### config.mk
export PLATFORM = ihp-sg13g2
export DESIGN_NAME = apb_event_collector_flat
export DESIGN_NICKNAME = d
export VERILOG_FILES = /design/src/rtl/apb_event_collector_if.sv /design/src/rtl/apb_event_collector.sv /design/src/flat_wrapper.sv
export SDC_FILE = /design/constraint.sdc
export NUM_CORES = 1
export LEC_CHECK = 0
export BUFFER_PORTS_ARGS = -buffer_cell sg13g2_buf_2
export CELL_PAD_IN_SITES_DETAIL_PLACEMENT = 1
export CELL_PAD_IN_SITES_GLOBAL_PLACEMENT = 1
export CORE_MARGIN = 24
export CORE_UTILIZATION = 30
export DETAILED_ROUTE_END_ITERATION = 10
export PLACE_DENSITY = 0.62
export SYNTH_ARGS = -nofsm -noshare
export SYNTH_HDL_FRONTEND = slang
export SYNTH_SLANG_ARGS = --single-unit
### constraint.sdc
create_clock -name clk -period 5.85 [get_ports clk]
set_input_delay 0.585 -clock clk [delete_from_list [all_inputs] [get_ports clk]]
set_output_delay 0.585 -clock clk [all_outputs]
set_load 0.02 [all_outputs]
### src/rtl/apb_event_collector_if.sv
// apb_event_collector_if
//   APB completer-side bus bundle for apb_event_collector.
//   slave  : used by the collector (select/enable/addr/write/wdata in,
//            ready/rdata/slverr out)
//   master : used by whatever drives the bus (requester or testbench)
interface apb_event_collector_if;
   logic        apb_psel_i;
   logic        apb_penable_i;
   logic [31:0] apb_paddr_i;
   logic        apb_pwrite_i;
   logic [31:0] apb_pwdata_i;
   logic        apb_pready_o;
   logic [31:0] apb_prdata_o;
   logic        apb_pslverr_o;

   modport slave (
      input  apb_psel_i, apb_penable_i, apb_paddr_i, apb_pwrite_i, apb_pwdata_i,
      output apb_pready_o, apb_prdata_o, apb_pslverr_o
   );

   modport master (
      output apb_psel_i, apb_penable_i, apb_paddr_i, apb_pwrite_i, apb_pwdata_i,
      input  apb_pready_o, apb_prdata_o, apb_pslverr_o
   );
endinterface

### src/rtl/apb_event_collector.sv
// apb_event_collector
//   APB completer accumulating per-source event counts into three saturating
//   totals (A, B, C) with sticky threshold interrupts and programmable
//   wait states on PREADY.
// Ports:
//   clk, reset     : clock, asynchronous active-high reset
//   apb            : APB slave bundle (psel/penable/paddr/pwrite/pwdata in,
//                    pready/prdata/pslverr out)
//   total_a/b/c_o  : registered running totals
//   irq_o[2:0]     : sticky threshold flags (bit0=A, bit1=B, bit2=C)
//   irq_clr_i[2:0] : per-bit clear pulse for irq_o
module apb_event_collector #(
   parameter int unsigned WAIT_CYCLES = 1,
   parameter logic [31:0] ADDR_A      = 32'hABBA0000,
   parameter logic [31:0] ADDR_B      = 32'hBAFF0000,
   parameter logic [31:0] ADDR_C      = 32'hCAFE0000,
   parameter logic [31:0] THRESH      = 32'd100
) (
   input  logic                 clk,
   input  logic                 reset,
   apb_event_collector_if.slave apb,
   output logic [31:0]          total_a_o,
   output logic [31:0]          total_b_o,
   output logic [31:0]          total_c_o,
   output logic [2:0]           irq_o,
   input  logic [2:0]           irq_clr_i
);

   localparam int CW = (WAIT_CYCLES < 1) ? 1 : $clog2(WAIT_CYCLES + 1);

   typedef enum logic {IDLE, ACCESS} state_t;

   state_t               state_q, state_d;
   logic [CW-1:0]        cnt_q, cnt_d;
   logic [2:0]           hit;
   logic                 mapped;
   logic                 done;
   logic                 commit;
   logic [2:0]           wr_en;
   logic [2:0][31:0]     totals;

   // Exact-match decode, one-hot since the three addresses are distinct.
   assign hit    = {apb.apb_paddr_i == ADDR_C,
                    apb.apb_paddr_i == ADDR_B,
                    apb.apb_paddr_i == ADDR_A};
   assign mapped = |hit;

   // Completing cycle; gated by psel so an aborted transfer never responds.
   assign done   = (state_q == ACCESS) && (cnt_q == '0) && apb.apb_psel_i && !reset;
   assign commit = done && apb.apb_penable_i;
   assign wr_en  = (commit && apb.apb_pwrite_i) ? hit : 3'b000;

   // ---------------------------------------------------------------- FSM
   always_ff @(posedge clk or posedge reset) begin
      if (reset) begin
         state_q <= IDLE;
         cnt_q   <= '0;
      end else begin
         state_q <= state_d;
         cnt_q   <= cnt_d;
      end
   end

   always_comb begin
      state_d = state_q;
      cnt_d   = cnt_q;
      case (state_q)
         IDLE: begin
            // psel with penable already high is a protocol violation: ignored.
            if (apb.apb_psel_i && !apb.apb_penable_i) begin
               state_d = ACCESS;
               cnt_d   = CW'(WAIT_CYCLES);
            end
         end
         ACCESS: begin
            if (!apb.apb_psel_i)   state_d = IDLE;
            else if (cnt_q != '0)  cnt_d   = cnt_q - CW'(1);
            else                   state_d = IDLE;
         end
         default: state_d = IDLE;
      endcase
   end

   // ------------------------------------------------------------ response
   always_comb begin
      apb.apb_pready_o  = done;
      apb.apb_pslverr_o = done && !mapped;
      apb.apb_prdata_o  = '0;
      if (done && !apb.apb_pwrite_i) begin
         unique case (1'b1)
            hit[0]:  apb.apb_prdata_o = totals[0];
            hit[1]:  apb.apb_prdata_o = totals[1];
            hit[2]:  apb.apb_prdata_o = totals[2];
            default: apb.apb_prdata_o = '0;
         endcase
      end
   end

   // ------------------------------------------------------ per-source lanes
   for (genvar i = 0; i < 3; i++) begin : g_lane
      logic [31:0] tot_q, tot_d;
      logic        irq_q, irq_d;
      logic [32:0] sum;
      logic [31:0] sat;

      assign sum = {1'b0, tot_q} + {1'b0, apb.apb_pwdata_i};
      assign sat = sum[32] ? 32'hFFFF_FFFF : sum[31:0];

      always_comb begin
         tot_d = tot_q;
         irq_d = irq_q;
         if (irq_clr_i[i]) irq_d = 1'b0;
         if (wr_en[i]) begin
            tot_d = sat;
            // Only an upward crossing sets the flag; set beats clear.
            if ((tot_q < THRESH) && (sat >= THRESH)) irq_d = 1'b1;
         end
      end

      always_ff @(posedge clk or posedge reset) begin
         if (reset) begin
            tot_q <= '0;
            irq_q <= 1'b0;
         end else begin
            tot_q <= tot_d;
            irq_q <= irq_d;
         end
      end

      assign totals[i] = tot_q;
      assign irq_o[i]  = irq_q;
   end

   assign total_a_o = totals[0];
   assign total_b_o = totals[1];
   assign total_c_o = totals[2];

endmodule

### src/flat_wrapper.sv
// flat-port wrapper written by rule: the top's interface ports become plain ports
module apb_event_collector_flat 
#(
   parameter int unsigned WAIT_CYCLES = 1,
   parameter logic [31:0] ADDR_A      = 32'hABBA0000,
   parameter logic [31:0] ADDR_B      = 32'hBAFF0000,
   parameter logic [31:0] ADDR_C      = 32'hCAFE0000,
   parameter logic [31:0] THRESH      = 32'd100
)
  (clk, reset, total_a_o, total_b_o, total_c_o, irq_o, irq_clr_i, apb_apb_psel_i, apb_apb_penable_i, apb_apb_paddr_i, apb_apb_pwrite_i, apb_apb_pwdata_i, apb_apb_pready_o, apb_apb_prdata_o, apb_apb_pslverr_o);
  apb_event_collector_if apb_i ();
  input  logic clk;
  input  logic reset;
  output logic [31:0] total_a_o;
  output logic [31:0] total_b_o;
  output logic [31:0] total_c_o;
  output logic [2:0] irq_o;
  input  logic [2:0] irq_clr_i;
  input wire logic [$bits(apb_i.apb_psel_i)-1:0] apb_apb_psel_i;
  input wire logic [$bits(apb_i.apb_penable_i)-1:0] apb_apb_penable_i;
  input wire logic [$bits(apb_i.apb_paddr_i)-1:0] apb_apb_paddr_i;
  input wire logic [$bits(apb_i.apb_pwrite_i)-1:0] apb_apb_pwrite_i;
  input wire logic [$bits(apb_i.apb_pwdata_i)-1:0] apb_apb_pwdata_i;
  output wire logic [$bits(apb_i.apb_pready_o)-1:0] apb_apb_pready_o;
  output wire logic [$bits(apb_i.apb_prdata_o)-1:0] apb_apb_prdata_o;
  output wire logic [$bits(apb_i.apb_pslverr_o)-1:0] apb_apb_pslverr_o;
  assign apb_i.apb_psel_i = apb_apb_psel_i;
  assign apb_i.apb_penable_i = apb_apb_penable_i;
  assign apb_i.apb_paddr_i = apb_apb_paddr_i;
  assign apb_i.apb_pwrite_i = apb_apb_pwrite_i;
  assign apb_i.apb_pwdata_i = apb_apb_pwdata_i;
  assign apb_apb_pready_o = apb_i.apb_pready_o;
  assign apb_apb_prdata_o = apb_i.apb_prdata_o;
  assign apb_apb_pslverr_o = apb_i.apb_pslverr_o;
  apb_event_collector #(.WAIT_CYCLES(WAIT_CYCLES), .ADDR_A(ADDR_A), .ADDR_B(ADDR_B), .ADDR_C(ADDR_C), .THRESH(THRESH)) u_core (.clk(clk), .reset(reset), .apb(apb_i), .total_a_o(total_a_o), .total_b_o(total_b_o), .total_c_o(total_c_o), .irq_o(irq_o), .irq_clr_i(irq_clr_i));
endmodule
== Yosys cells after proc, flatten, opt, wreduce, memory -nomap -nowiden ==
Cells that the tools add are included.
Operators by class
  $add $sub $neg: 4
  $lt $le $gt $ge: 6
  equality and inequality tests: 5
  mux-type cells: 23
  bitwise logic cells: 2
  reductions and logical operators: 17
Operators by type and width (number)
  2-to-1 mux 32 bit: 4
  adder 32 x 32 -> 33 bit: 3
  == test 32 bit, second input constant: 3
  greater-or-equal comparator 32 x 7 -> 1 bit, second input constant: 3
  less-than comparator 32 x 7 -> 1 bit, second input constant: 3
  case mux 32 bit (3 select lines): 1
  2-to-1 mux 1 bit: 15
  logical AND 1 bit: 11
  logical NOT 1 bit: 4
  case mux 1 bit (2 select lines): 2
  2-to-1 mux 3 bit: 1
  OR reduction 3 bit: 1
  != test 2 x 1 -> 1 bit, second input constant: 1
  != test 2 bit, second input constant: 1
  inverter 1 bit: 2
  AND reduction 2 bit: 1
  subtractor 1 bit, second input constant: 1
Word-level totals
  register bits: 101
  bits of input ports: 72
  output and inout port bits: 133

== Logic depth before layout (Yosys ltp) ==
  depth after elaboration: 8
  gate-level depth with buffers: 23
  depth with buffers taken out: 15

== Worst setup path after synthesis ==
Ideal clock, no wire load.
  path kind: input-to-output
  from: input reset
  to: output apb_apb_prdata_o[10]
  arrival: 3.049 ns
  required time: 5.265 ns
  slack: 2.216 ns
  stages on the path: 7
  path buffers: 3
  cell sequence: inv_1 > and4_1 > buf_1 > nand2b_1 > buf_1 > buf_1 > a21oi_1
On the way
  cells in the longest elaborated chain, start to end: 4
RTL lines
  from (decl): line flat_wrapper.sv:13  | input logic reset;
  logical NOT 1 bit: line apb_event_collector.sv:49  | assign done = (state_q == ACCESS) && (cnt_q == '0) && apb.apb_psel_i && !reset;
  logical AND 1 bit: line apb_event_collector.sv:49
  named net apb_apb_pready_o: line flat_wrapper.sv:24  | output wire logic [$bits(apb_i.apb_pready_o)-1:0] apb_apb_pready_o;
  logical AND 1 bit: line apb_event_collector.sv:89  | if (done && !apb.apb_pwrite_i) begin
  2-to-1 mux 32 bit: line apb_event_collector.sv:89
  to (decl): line flat_wrapper.sv:25  | output wire logic [$bits(apb_i.apb_prdata_o)-1:0] apb_apb_prdata_o;
The timed path passes the listed nets, and every way through them passes these cells.

== Worst setup path in the final report ==
  from: input apb_apb_pwdata_i[6]
  to: register u_core.g_lane[0].tot_q[8] (netlist: u_core.total_a_o[8])
On the way
  cells in the longest elaborated chain, start to end: 2
RTL lines
  from (decl): line flat_wrapper.sv:23  | input wire logic [$bits(apb_i.apb_pwdata_i)-1:0] apb_apb_pwdata_i;
  adder 32 x 32 -> 33 bit: line apb_event_collector.sv:106  | assign sum = {1'b0, tot_q} + {1'b0, apb.apb_pwdata_i};
  2-to-1 mux 32 bit: line apb_event_collector.sv:107  | assign sat = sum[32] ? 32'hFFFF_FFFF : sum[31:0];
  to (signal assigned): line apb_event_collector.sv:125  | tot_q <= tot_d;
  to (decl): line apb_event_collector.sv:101  | logic [31:0] tot_q, tot_d;
Every way passes these cells.
A chain may end at the register's enable or synchronous reset.

==> flow_summary_export.csv <==
group,metric,value,unit
routing,routed.top_layer,"Metal5",
critical_path,endpoint_kind,"flop",
placed_design,port_buffers,204,
die,initial_core_util,30.5,%
worst_hold_path,worstHoldStart,"u_core.cnt_q",
routing,drt-pass1-iter-count,4,
worst_hold_path,hold_depth,2,
routing,initialDrtViolationCount,951,
cts,ctsHoldBuffers,0,
grt,grt_start_max_net_pins,17,
synth,avgSynthCellArea,11.9,um^2
routing,routedWlPerCell,38.9,um
power,power_density,76.5,nW/um^2
cells_and_area,n_antenna_cell,0,
cts,cts_buffers,17,
cts,clockBufferDepth,2,
grt,overflow,0,
die,rows,71,
die,n_tap_cell,0,
cells_and_area,layout_commonest_cell,"buf_2",
synth,ys_top_cells_by_area,"dfrbpq_1 (22%), xnor2_1 (7.7%), a21oi_1 (7.4%), o21ai_1 (5.9%), buf_1 (5.3%)",
outcome,violations,"max-fanout violations",
timing,setup_ws,1.82,ns
placed_design,dpl.hpwl,65400,um
cts,worstSkewPairLatency,0.32,ns
routing,metal4_length,3380,um
timing,rsz0062_at_grt,"false",
power,vdd_drop_max,1.98,mV
synth,syn_area,22300,um^2
cts,cts_root_buf,"buf_8",
timing,relSlewSlack,57.1,%
worst_hold_path,hold_path_end,"u_core.cnt_q",
routing,ant_nets,0,
placed_design,dp_slack,1.59,ns
routing,num_vias,13900,
synth,netlist.top_cell.by_area,"dfrbpq_1",
critical_path,cp_data_required_time,6.05,ns
synth,synth.yosys.warnings,1,
critical_path,r2r-start,"u_core.total_a_o[0]",
routing,metal2_length,37400,um
power,p_leak,2990,nW
timing,final_max_slew_viol_count,0,
timing,drv_fanout,1,
synth,ys.flop_type,"dfrbpq_1",
die,die_w,321,um
cells_and_area,fin_cells,2016,
critical_path,cp.arrival,4.23,ns
grt,grt_use_total,9.78,%
critical_path,r2r_cells,17,
synth,ys_types,38,
routing,drc,0,
die,dieArea,103000,um^2
timing,timing.final.crit_share,69.0,%
die,die_height,321,um
timing,setup-tns-final,0,ns
worst_hold_path,hold_class,"reg2reg",
critical_path,reg2reg_to,"u_core.total_a_o[8]",
grt,grt_pass1_wl,113000,um
grt,antenna_found_initial,0,
synth,synth_top_area_share,22.2,%
die,core,73200,um^2
routing,dr_wl_metal3,37600,um
placed_design,dp.cells,1988,
cts,ctsResizeCount,0,
critical_path,crit_type,"in2reg",
grt,grt_pass1_vias,14100,
cells_and_area,fin_area,23600,um^2
synth,synth_nets,1949,
routing,detail_route.vias_per_cell,6.87,
cts,cts_tree,"done",
timing,fin_skew,0.0193,ns
outcome,status,"finished, violations left",
timing,finalSetupViolCount,0,
placed_design,gp_congestion,0.555,
synth,ys_seq_elements,101,
critical_path,cp-start-kind,"input port",
cts,clkSinkCount,101,
cells_and_area,final_cell_mix,"buf_2 (204), a21oi_1 (183), buf_1 (166), nor2_1 (155), o21ai_1 (144)",
critical_path,crit_fanout,8,
timing,hold_viol,0,
cells_and_area,area_delta_synth_final,5.81,%
die,num_io_pins,205,
cts,clk_pin_slew_worst_paths,0.03,ns
timing,worstMarginPinSlew,1.08,ns
cells_and_area,nNetsFinal,2079,
timing,fmax,0.248,GHz
synth,netlist_instances,1877,
flow_run,maxCapViolations,0,
cts,cts_htree_levels,4,
placed_design,place_area,22800,um^2
synth,yosysSeqAreaShare,22.2,%
timing,fin_crit,4.03,ns
cts,postCtsSetupBuffers,0,
power,finalPower,1.81,mW
cells_and_area,drive_gt1_share,12.2,%
routing,wl,78400,um
critical_path,rrSetupSlack,1.97,ns
==> how the worst max path moves through the flow <==
stage                        startpoint  slack [ns]              endpoint  depth (start not counted)
finish              apb_apb_pwdata_i[6]        1.82   u_core.total_a_o[8]                         19
global route        apb_apb_pwdata_i[6]        1.43  u_core.total_a_o[29]                         18
CTS                 apb_apb_pwdata_i[6]        1.93   u_core.total_a_o[4]                         19
detailed placement  apb_apb_pwdata_i[6]        1.59   u_core.total_a_o[4]                         19
global placement    apb_apb_pwdata_i[6]        1.77   u_core.total_a_o[9]                         19
floorplan                         reset        2.22  apb_apb_prdata_o[10]                          7
==> through the flow <==
step           hold slack [ns]  utilization, %
6_report                 0.286            32.3
5_1_grt                  0.308            32.3
4_1_cts                  0.289            32.3
3_5_place_dp             0.280            31.2
3_3_place_gp             0.271            31.2
2_1_floorplan            0.261               -
==> kinds of logic (layout without fill, tap and decap cells) <==
kind of cell	Yosys count	after routing	synth area share [%]
AOI/OAI and AO/OA	506	506	22.9
xor gates and xnor gates	156	156	10.2
buffers and inverters	372	511	14.3
DFF	101	101	22.2
muxes	11	11	0.895
and+or+nand+nor	731	731	29.5
==> cell usage after synthesis, types with 2 or more instances <==
cell type,instances
xnor2_1,119
and3_1,8
a21oi_2,4
inv_2,2
nand3_1,70
dfrbpq_1,101
inv_4,2
a21o_1,29
buf_1,164
o21ai_1,144
nand4_1,36
buf_2,47
nor3_1,53
nor4_2,7
and4_1,9
buf_8,28
nor2_2,4
or4_1,9
xor2_1,37
nand3b_1,11
or3_1,13
a221oi_1,36
buf_4,20
mux2_1,11
and2_1,79
nand2b_1,34
nor4_1,48
a21oi_1,183
nor2b_1,21
or2_1,29
nor3_2,3
inv_1,109
nand2_1,140
nor2_1,155
a22oi_1,109
==> registers in the layout, indices dropped and copies added, names as in the netlist <==
name / count
u_core.total_a_o: 32
u_core.cnt_q: 1
u_core.total_c_o: 32
u_core.state_q: 1
u_core.g_lane.irq_q: 3
u_core.total_b_o: 32
==> power by group <==
group	switching (mW)	internal, mW
combinational	0.167	0.0937
clock	0.251	0.417
sequential	0.000736	0.874
total	0.419	1.38
==> metal layers <==
layer   GRT usage, %  vias to the layer above
Metal1             -                     6751
Metal2          22.4                     6745
Metal5             0                        -
Metal3          16.8                      359
Metal4         0.479                        4
==> area by class of cell <==
cell class / count / area (um^2)
fillers: 5672 / 49600
flip-flops and latches: 101 / 4950
repair buffers: 370 / 3060
multi-input cells: 1404 / 14200
inverters: 113 / 630
clock buffers: 17 / 749
clock inverters: 11 / 59.9
==> worst max-delay path, cell delays in order <==
cell	delay [ns]
buf_2	0.10
buf_1	0.21
xnor2_1	0.21
nor4_2	0.10
and2_1	0.09
a221oi_1	0.42
o21ai_1	0.26
o21ai_1	0.45
o21ai_1	0.21
nand4_1	0.09
nand3_1	0.27
o21ai_1	0.17
nand4_1	0.13
nand4_1	0.21
buf_1	0.23
buf_1	0.21
nand4_1	0.15
o21ai_1	0.07
a21oi_1	0.05
Power figures use the tool's default switching activity.
